[src/rtl/cic_interp_if.sv]
// Sample stream bundle for cic_interp: input handshake (data/valid/ready) and output sample stream.
// Member names are seen from the filter's side, so the slave modport matches the filter's ports.
interface cic_interp_if #(
   parameter int unsigned DATAIN_WIDTH  = 16,
   parameter int unsigned DATAOUT_WIDTH = DATAIN_WIDTH
);
   logic [DATAIN_WIDTH-1:0]  data_i;
   logic                     valid_i;
   logic                     ready_o;
   logic [DATAOUT_WIDTH-1:0] data_o;
   logic                     valid_o;

   modport master (
      output data_i,
      output valid_i,
      input  ready_o,
      input  data_o,
      input  valid_o
   );

   modport slave (
      input  data_i,
      input  valid_i,
      output ready_o,
      output data_o,
      output valid_o
   );
endinterface

[src/rtl/cic_interp.sv]
// N-stage CIC interpolator: low-rate comb chain, zero-stuffing, high-rate integrator chain.
// Define CIC_INTERP_ROUND_EN for round-half-up, saturating output slicing instead of truncation.
module cic_interp #(
   parameter int unsigned DATAIN_WIDTH  = 16,
   parameter int unsigned DATAOUT_WIDTH = DATAIN_WIDTH,
   parameter int unsigned M             = 1,
   parameter int unsigned N             = 5,
   parameter int unsigned MAXRATE       = 64,
   parameter int unsigned RATE_WIDTH    = 7,
   parameter int unsigned bitgrowth     = 24
) (
   input  logic                  clk_i,
   input  logic                  rst_n_i,
   input  logic                  en_i,
   input  logic [RATE_WIDTH-1:0] rate_i,
   cic_interp_if.slave           bus_io,
   output logic                  underrun_o
);
   localparam int unsigned W = DATAIN_WIDTH + bitgrowth;
   typedef logic signed [W-1:0] acc_t;

   logic [RATE_WIDTH-1:0]   rate_q, rate_d, phase_q, phase_d, rate_clamped;
   logic                    full_q, full_d;
   logic [DATAIN_WIDTH-1:0] buf_q, buf_d, src;
   logic                    underrun_q, underrun_d, valid_q;
   logic                    strobe, xfer;
   acc_t                    x;
   acc_t                    comb_q [N];
   acc_t                    comb_d [N];
   acc_t                    dly_q [N][M];
   acc_t                    dly_d [N][M];
   acc_t                    integ_q [N];
   acc_t                    integ_d [N];
   logic [DATAOUT_WIDTH-1:0] data_out;

   always_comb begin
      if (rate_i < RATE_WIDTH'(2)) begin
         rate_clamped = RATE_WIDTH'(2);
      end else if (32'(rate_i) > MAXRATE) begin
         rate_clamped = RATE_WIDTH'(MAXRATE);
      end else begin
         rate_clamped = rate_i;
      end
   end

   assign strobe = en_i && (phase_q == '0);
   assign xfer   = bus_io.valid_i && !full_q;

   // Phase counter; the ratio only changes at a wrap so a period is never cut short.
   always_comb begin
      phase_d = phase_q;
      rate_d  = rate_q;
      if (en_i) begin
         if (phase_q >= rate_q - RATE_WIDTH'(1)) begin
            phase_d = '0;
            rate_d  = rate_clamped;
         end else begin
            phase_d = phase_q + RATE_WIDTH'(1);
         end
      end
   end

   always_comb begin
      full_d     = full_q;
      buf_d      = buf_q;
      underrun_d = 1'b0;
      src        = '0;
      if (strobe) begin
         if (full_q) begin
            src    = buf_q;
            full_d = 1'b0;
         end else if (xfer) begin
            src = bus_io.data_i;
         end else begin
            underrun_d = 1'b1;
         end
      end else if (xfer) begin
         buf_d  = bus_io.data_i;
         full_d = 1'b1;
      end
   end

   assign x = {{bitgrowth{src[DATAIN_WIDTH-1]}}, src};

   always_comb begin
      comb_d = comb_q;
      dly_d  = dly_q;
      if (strobe) begin
         comb_d[0]   = x - dly_q[0][M-1];
         dly_d[0][0] = x;
         for (int k = 1; k < M; k++) dly_d[0][k] = dly_q[0][k-1];
         for (int i = 1; i < N; i++) begin
            comb_d[i]   = comb_q[i-1] - dly_q[i][M-1];
            dly_d[i][0] = comb_q[i-1];
            for (int k = 1; k < M; k++) dly_d[i][k] = dly_q[i][k-1];
         end
      end
   end

   // Comb output enters only on phase 0: this is the zero-stuffing.
   always_comb begin
      integ_d = integ_q;
      if (en_i) begin
         integ_d[0] = integ_q[0] + ((phase_q == '0) ? comb_q[N-1] : acc_t'(0));
         for (int j = 1; j < N; j++) integ_d[j] = integ_q[j] + integ_q[j-1];
      end
   end

`ifdef CIC_INTERP_ROUND_EN
   localparam logic [W:0] Half = (W+1)'(1) << (W - DATAOUT_WIDTH - 1);
   logic [W:0] rnd_sum;

   always_comb begin
      rnd_sum = {integ_q[N-1][W-1], integ_q[N-1]} + Half;
      if (rnd_sum[W] != rnd_sum[W-1]) begin
         data_out = {1'b0, {(DATAOUT_WIDTH-1){1'b1}}};
      end else begin
         data_out = rnd_sum[W-1 -: DATAOUT_WIDTH];
      end
   end
`else
   assign data_out = integ_q[N-1][W-1 -: DATAOUT_WIDTH];
`endif

   always_ff @(posedge clk_i) begin
      if (!rst_n_i) begin
         rate_q     <= rate_clamped;
         phase_q    <= '0;
         full_q     <= 1'b0;
         buf_q      <= '0;
         underrun_q <= 1'b0;
         valid_q    <= 1'b0;
         for (int i = 0; i < N; i++) begin
            comb_q[i]  <= '0;
            integ_q[i] <= '0;
            for (int k = 0; k < M; k++) dly_q[i][k] <= '0;
         end
      end else begin
         rate_q     <= rate_d;
         phase_q    <= phase_d;
         full_q     <= full_d;
         buf_q      <= buf_d;
         underrun_q <= underrun_d;
         valid_q    <= en_i;
         comb_q     <= comb_d;
         dly_q      <= dly_d;
         integ_q    <= integ_d;
      end
   end

   assign bus_io.ready_o = !full_q;
   assign bus_io.valid_o = valid_q;
   assign bus_io.data_o  = data_out;
   assign underrun_o     = underrun_q;
endmodule

[src/flat_wrapper.sv]
// flat-port wrapper written by rule: the top's interface ports become plain ports
module cic_interp_flat 
#(
   parameter int unsigned DATAIN_WIDTH  = 16,
   parameter int unsigned DATAOUT_WIDTH = DATAIN_WIDTH,
   parameter int unsigned M             = 1,
   parameter int unsigned N             = 5,
   parameter int unsigned MAXRATE       = 64,
   parameter int unsigned RATE_WIDTH    = 7,
   parameter int unsigned bitgrowth     = 24
)
  (clk_i, rst_n_i, en_i, rate_i, underrun_o, bus_io_data_i, bus_io_valid_i, bus_io_ready_o, bus_io_data_o, bus_io_valid_o);
  cic_interp_if #(.DATAIN_WIDTH(DATAIN_WIDTH), .DATAOUT_WIDTH(DATAOUT_WIDTH)) bus_io_i ();
  input  logic clk_i;
  input  logic rst_n_i;
  input  logic en_i;
  input  logic [RATE_WIDTH-1:0] rate_i;
  output logic underrun_o;
  input wire logic [$bits(bus_io_i.data_i)-1:0] bus_io_data_i;
  input wire logic [$bits(bus_io_i.valid_i)-1:0] bus_io_valid_i;
  output wire logic [$bits(bus_io_i.ready_o)-1:0] bus_io_ready_o;
  output wire logic [$bits(bus_io_i.data_o)-1:0] bus_io_data_o;
  output wire logic [$bits(bus_io_i.valid_o)-1:0] bus_io_valid_o;
  assign bus_io_i.data_i = bus_io_data_i;
  assign bus_io_i.valid_i = bus_io_valid_i;
  assign bus_io_ready_o = bus_io_i.ready_o;
  assign bus_io_data_o = bus_io_i.data_o;
  assign bus_io_valid_o = bus_io_i.valid_o;
  cic_interp #(.DATAIN_WIDTH(DATAIN_WIDTH), .DATAOUT_WIDTH(DATAOUT_WIDTH), .M(M), .N(N), .MAXRATE(MAXRATE), .RATE_WIDTH(RATE_WIDTH), .bitgrowth(bitgrowth)) u_core (.clk_i(clk_i), .rst_n_i(rst_n_i), .en_i(en_i), .rate_i(rate_i), .bus_io(bus_io_i), .underrun_o(underrun_o));
endmodule
[config.mk]
export PLATFORM = asap7
export DESIGN_NAME = cic_interp_flat
export DESIGN_NICKNAME = d
export VERILOG_FILES = /design/src/rtl/cic_interp_if.sv /design/src/rtl/cic_interp.sv /design/src/flat_wrapper.sv
export SDC_FILE = /design/constraint.sdc
export NUM_CORES = 2
export LEC_CHECK = 0
export BUFFER_PORTS_ARGS = -buffer_cell BUFx4_ASAP7_75t_R
export CORE_ASPECT_RATIO = 0.6
export CORE_MARGIN = 2
export CORE_UTILIZATION = 52
export CORNER = BC
export DETAILED_ROUTE_END_ITERATION = 8
export PLACE_DENSITY_LB_ADDON = 0.05
export SLEW_MARGIN = 20
export SYNTH_ARGS = -nofsm -noshare
export SYNTH_HDL_FRONTEND = slang
export SYNTH_SLANG_ARGS = --single-unit
export TNS_END_PERCENT = 100
[constraint.sdc]
# times in ps, capacitances in fF
create_clock -name clk_i -period 520 [get_ports clk_i]
set_clock_uncertainty 20 [all_clocks]
set_input_delay 0 -clock clk_i [delete_from_list [all_inputs] [get_ports clk_i]]
set_output_delay 0 -clock clk_i [all_outputs]
set_load 3 [all_outputs]
After elaboration in Yosys (flattened, before gate mapping)
Index checks and enable logic that the tools add are counted.
{ "classes": {"n_mux": 11, "n_eq_ne": 2, "bitwise": 2, "n_reduce_logical": 8, "add_sub_neg": 12, "order_cmp": 3} }
{ "op_table": {"columns": ["op", "count"], "rows": [
  ["$add A40 B40 Y40", 5],
  ["$sub A40 B40 Y40", 4],
  ["$mux W16", 3],
  ["$mux W7", 6],
  ["$mux W40", 1],
  ["$sub A16 B16 Y17", 1],
  ["$add A7 B1 Y7 const B", 1],
  ["$ge A7 B7 Y1", 1],
  ["$gt A7 B7 Y1 const B", 1],
  ["$logic_not A7 Y1", 1],
  ["$lt A7 B2 Y1 const B", 1],
  ["$sub A7 B1 Y7 const B", 1],
  ["$ne A2 B1 Y1 const B", 2],
  ["$reduce_and A2 Y1", 2],
  ["$reduce_or A3 Y1", 1],
  ["$logic_and A1 B1 Y1", 2],
  ["$not A1 Y1", 2],
  ["$reduce_or A2 Y1", 1],
  ["$logic_not A1 Y1", 1],
  ["$mux W1", 1]
]} }
{ "word_totals": {"register_bits": 609, "wordCells": 59, "out_inout_bits": 19, "input_bits": 27} }

Longest topological paths before layout
{ "logic_depth": {"word_depth": 6, "mapped_depth": 20} }

Worst setup path after synthesis
Ideal clock, no wire load.
{ "synth_path": {"path_kind": "register to register", "from": "register u_core.comb_q[120] (netlist bit)", "to": "register u_core.comb_q[118] (netlist bit)", "required_time_ps": 489.9, "stages_incl_launch_ff": 20, "t_arrival_ps": 442.9, "synth_period_minus_slack_ps": 473.0, "path_slack_ps": 47.0, "path_cell_list": "DFFHQNx1 AND2x2 FAx1 MAJx2 AO21x1 AO32x1 MAJx2 OAI21x1 AO221x1 AO222x2 NAND2x1 AND3x1 NOR2x1 FAx1 FAx1 INVx1 FAx1 XOR2x2 NAND2x1 OA211x2"} }
{ "synth_between": {"elab_chain_cells": 1} }
{ "synth_lines": {"columns": ["element", "line_no", "text"], "rows": [
  ["from (decl)", "cic_interp.sv:28", "acc_t comb_q [N];"],
  ["from (signal assigned)", "cic_interp.sv:145", "comb_q <= comb_d;"],
  ["$sub A40 B40 Y40", "cic_interp.sv:93", "comb_d[i] = comb_q[i-1] - dly_q[i][M-1];"]
]} }
No other way between the ends.
A chain may end at the register's enable or synchronous reset.

Worst setup path after layout
{ "layout_path": {"from": "register u_core.comb_q[120] (netlist bit)", "to": "register u_core.comb_q[110] (netlist bit)"} }
The elaborated chain is that of the path after synthesis.

==> results.md <==
| Result | Reported |
|---|---|
| Worst setup startpoint | u_core.comb_q[120] |
| RSZ-0062 raised after global routing | no |
| Post-synthesis sequential area ratio | 23.5% |
| CTS root buf | BUFx16f_ASAP7_75t_R |
| Overflow left after global routing | 0 |
| Power density relative to cell area | 10300 mW/mm^2 |
| Wire length on M2 | 6770 um |
| Count leader, synth | DFFHQNx1_ASAP7_75t_R |
| Detail Placement HPWL | 9190 um |
| Failing checks | max-slew violations |
| Final critical delay including setup and external delays | 501 ps |
| Post-Syn Area | 645 um^2 |
| Worst Setup Path Type | reg -> reg |
| Number of register bits inferred by synthesis | 519 |
| Reg clk slew, reported paths | 15 ps |
| Initial Utilization | 52.6% |
| Number of stages on the worst setup path | 18 |
| Antenna Violating Nets Remaining | 0 |
| Critical path launch point type | flip-flop |
| Critical path's largest stage delay | 50 ps |
| Hold wc startpoint | en_i |
| GR Util All Layers | 9.49% |
| Number of failing setup endpoints in the final timing report | 0 |
| Cell chain of the critical path | AND2x2 > FAx1 > MAJx2 > AO21x1 > AO32x1 > MAJx2 > OAI21x1 > AO221x1 > AO222x2 > NAND2x1 > AND3x1 > NOR2x1 > FAx1 > FAx1 > INVx1 > FAx1 > NAND2x1 > OA211x2 |
| Crit path max-delay family | adder cells |
| Most common cell type on the critical path | FAx1_ASAP7_75t_R |
| M4 Routed Length | 980 um |
| Post-synth top cells | DFFHQNx1_ASAP7_75t_R, INVx1_ASAP7_75t_R, NAND2x1_ASAP7_75t_R |
| FF-to-FF setup slack | 19 ps |
| Count of standard-cell rows | 100 |
| Post-detailed-routing wire length | 12700 um |
| Pre-Repair DR Iteration Count | 5 |
| Main area contributors after synthesis | DFFHQNx1_ASAP7_75t_R, XNOR2x2_ASAP7_75t_R, MAJx2_ASAP7_75t_R |
| RR Endpoint | u_core.comb_q[110] |
| R2R depth | 18 |
| Top cell type by total area after synthesis | DFFHQNx1_ASAP7_75t_R |
| Number of vias after detailed routing | 44300 |
| WP data required | 559 ps |
| Path category of the worst min-delay check | in -> reg |
| Pin count of the biggest net entering global routing | 123 |
| Vertical die dimension | 31.3 um |
| Worst hold path endpoint | u_core.dly_q[163] |
| Transition time at the pin with the least slew margin | 356 ps |
| Number of I/O port buffers | 45 |
| Commonest register cell after synthesis | DFFHQNx1_ASAP7_75t_R |
| Worst IR drop on VDD | 5680 uV |
| Clk sink count | 519 |
| Maximum number of buffers from clock root to sink | 3 |
| Number of top-level pins | 46 |
| Data arrival time of the critical path | 540 ps |
| M3 WL | 4900 um |
| Area overhead of the layout relative to synthesis | 2.50% |
| Vias per Instance | 8.16 |
| Detailed-route DRC error count | 0 |
| Avg Cell Area, Syn | 0.122 um^2 |
| CTS tree | built |
| Hold Vio Cnt, Final | 0 |
| Vias in the first global route | 37500 |
| Reg-to-Reg Start | u_core.comb_q[120] |
| Routed length per placed instance | 2.34 um |
| Cell at the slowest stage of the critical path | DFFHQNx1_ASAP7_75t_R |
| Sum Neg Setup Slack | 0 ps |
| Area fraction of the dominant cell type after synthesis | 23.5% |
| Standard cell core area | 0.00122 mm^2 |
| Cell leakage power | 491 nW |
| Wire length of the first global-routing pass | 19700 um |
| Number of post-CTS setup repair buffers | 0 |
| Max-slew headroom at the worst pin | -11.4% |
| CTS Buf Count | 28 |
| Yosys warning count | 1 |
| Number of inserted diodes | 0 |
| GP Congestion | 0.573 |
| Run status | finished with violations |
| Maximum clock frequency | 1.99 GHz |
| Total die area | 0.00155 mm^2 |
| Number of DRC markers after the initial detailed-route iteration | 1045 |
| Worst path buffer plus inverter count | 1 |
| Fraction of the core area covered by cells at the end of the flow | 53.9% |
| Number of nets in the synthesized netlist | 5333 |
| Ratio of final minimum period to clock period | 96.4% |
| Slew Limit Fails | 34 |
| Fraction of final layout cells sized beyond drive strength 1 | 51.8% |
| Post-synthesis instance total | 5277 |
| Type of destination of the critical path | flip-flop |
| Asr flop ratio synth | 0% |
| Largest fanout on the critical path | 5 |
| Clock insertion delay at the later pin of the skew report | 74 ps |
| Distinct cell type count of the synthesized netlist | 49 |
| Max cap viols | 0 |
| Fin nets | 5223 |
| Number of H-tree branching levels | 1 |
| Hold path depth | 7 |
| Overall die width | 49.5 um |
[cell families after synthesis]
family	after synthesis	share of synthesized area (%)
AOI/OAI and AO/OA	1327	22.9
xor gates and xnor gates	654	16.3
adders and majority gates	380	8.06
buffers and inverters	810	7.43
DFF	519	23.5
and+or+nand+nor	1587	21.9
[power breakdown]
group          total, mW  internal, mW  switching, mW
Sequential          2.16          1.82          0.344
Clock               1.47         0.892          0.578
Combinational       3.17          1.84           1.33
Total               6.80          4.55           2.25
[cells in the final DEF (no fill, tap or decap), types with 101 or more instances in the layout]
cell	n
AO21x1_ASAP7_75t_R	291
DFFHQNx1_ASAP7_75t_R	519
OA21x2_ASAP7_75t_R	313
MAJx2_ASAP7_75t_R	351
OA211x2_ASAP7_75t_R	327
XOR2x2_ASAP7_75t_R	262
XNOR2x2_ASAP7_75t_R	390
OR3x1_ASAP7_75t_R	101
BUFx2_ASAP7_75t_R	187
AND3x1_ASAP7_75t_R	267
INVx1_ASAP7_75t_R	403
OR2x2_ASAP7_75t_R	306
AOI21x1_ASAP7_75t_R	164
NAND2x1_ASAP7_75t_R	392
AND2x2_ASAP7_75t_R	360
[through the flow]
step	worst slack (ps)	hold WS [ps]	std cells	power [mW]	area, um^2
6_report	18.5	9.70	5437	6.80	661
5_1_grt	0.676	13.3	5437	7.01	661
4_1_cts	20.3	2.02	5435	6.81	660
3_5_place_dp	21.5	4.71	5206	5.32	631
3_3_place_gp	25.8	4.51	5206	5.32	631
2_1_floorplan	47.0	-16.4	5277	5.06	645
[worst register-to-register path, stage by stage, from the launching register on]
cell                  delay [ps]
DFFHQNx1_ASAP7_75t_R          50
AND2x2_ASAP7_75t_R            24
FAx1_ASAP7_75t_R              24
MAJx2_ASAP7_75t_R             25
AO21x1_ASAP7_75t_R            18
AO32x1_ASAP7_75t_R            24
MAJx2_ASAP7_75t_R             20
OAI21x1_ASAP7_75t_R           10
AO221x1_ASAP7_75t_R           28
AO222x2_ASAP7_75t_R           31
NAND2x1_ASAP7_75t_R           17
AND3x1_ASAP7_75t_R            25
NOR2x1_ASAP7_75t_R            20
FAx1_ASAP7_75t_R              27
FAx1_ASAP7_75t_R              23
INVx1_ASAP7_75t_R             21
FAx1_ASAP7_75t_R              40
NAND2x1_ASAP7_75t_R           16
OA211x2_ASAP7_75t_R           24
[state kept, by name, indices dropped and copies added, names as in the netlist]
register / cells
u_core.buf_q: 16
u_core.bus_io.valid_o: 1
u_core.underrun_o: 1
u_core.rate_q: 7
u_core.full_q: 1
u_core.bus_io.data_o: 16
u_core.dly_q: 131
u_core.phase_q: 7
u_core.comb_q: 155
u_core.integ_q: 184
[layer usage]
layer / up-vias / GRT usage [%]
M4: 77 / 1.96
M2: 25000 / 29.3
M7: - / 0
M6: 0 / 0
M3: 1774 / 14.8
M1: 17500 / -
M5: 2 / 0.577
[timing repair]
action,in CTS,in global routing
hold endpoints to repair,426,0
resized for setup,0,0
hold buffers,180,0
[worst max-delay path by stage]
stage	end	slack [ps]
6_report	u_core.comb_q[110]	19
4_1_cts	u_core.comb_q[110]	20
3_5_place_dp	u_core.comb_q[118]	22
5_1_grt	u_core.comb_q[110]	0.7
2_1_floorplan	u_core.comb_q[118]	47
3_3_place_gp	u_core.comb_q[118]	26
[final cells by class]
| cell class | instances | area (um^2) |
|---|---|---|
| sequential | 519 | 151 |
| timing repair buffer | 267 | 22.9 |
| clock buffer | 44 | 15.4 |
| fill | 6469 | 564 |
| multi-input combinational | 3948 | 445 |
| clock inverter | 5 | 0.671 |
| tap | 251 | 7.32 |
| inverter | 403 | 17.6 |
(Power assumes the default switching activity.)
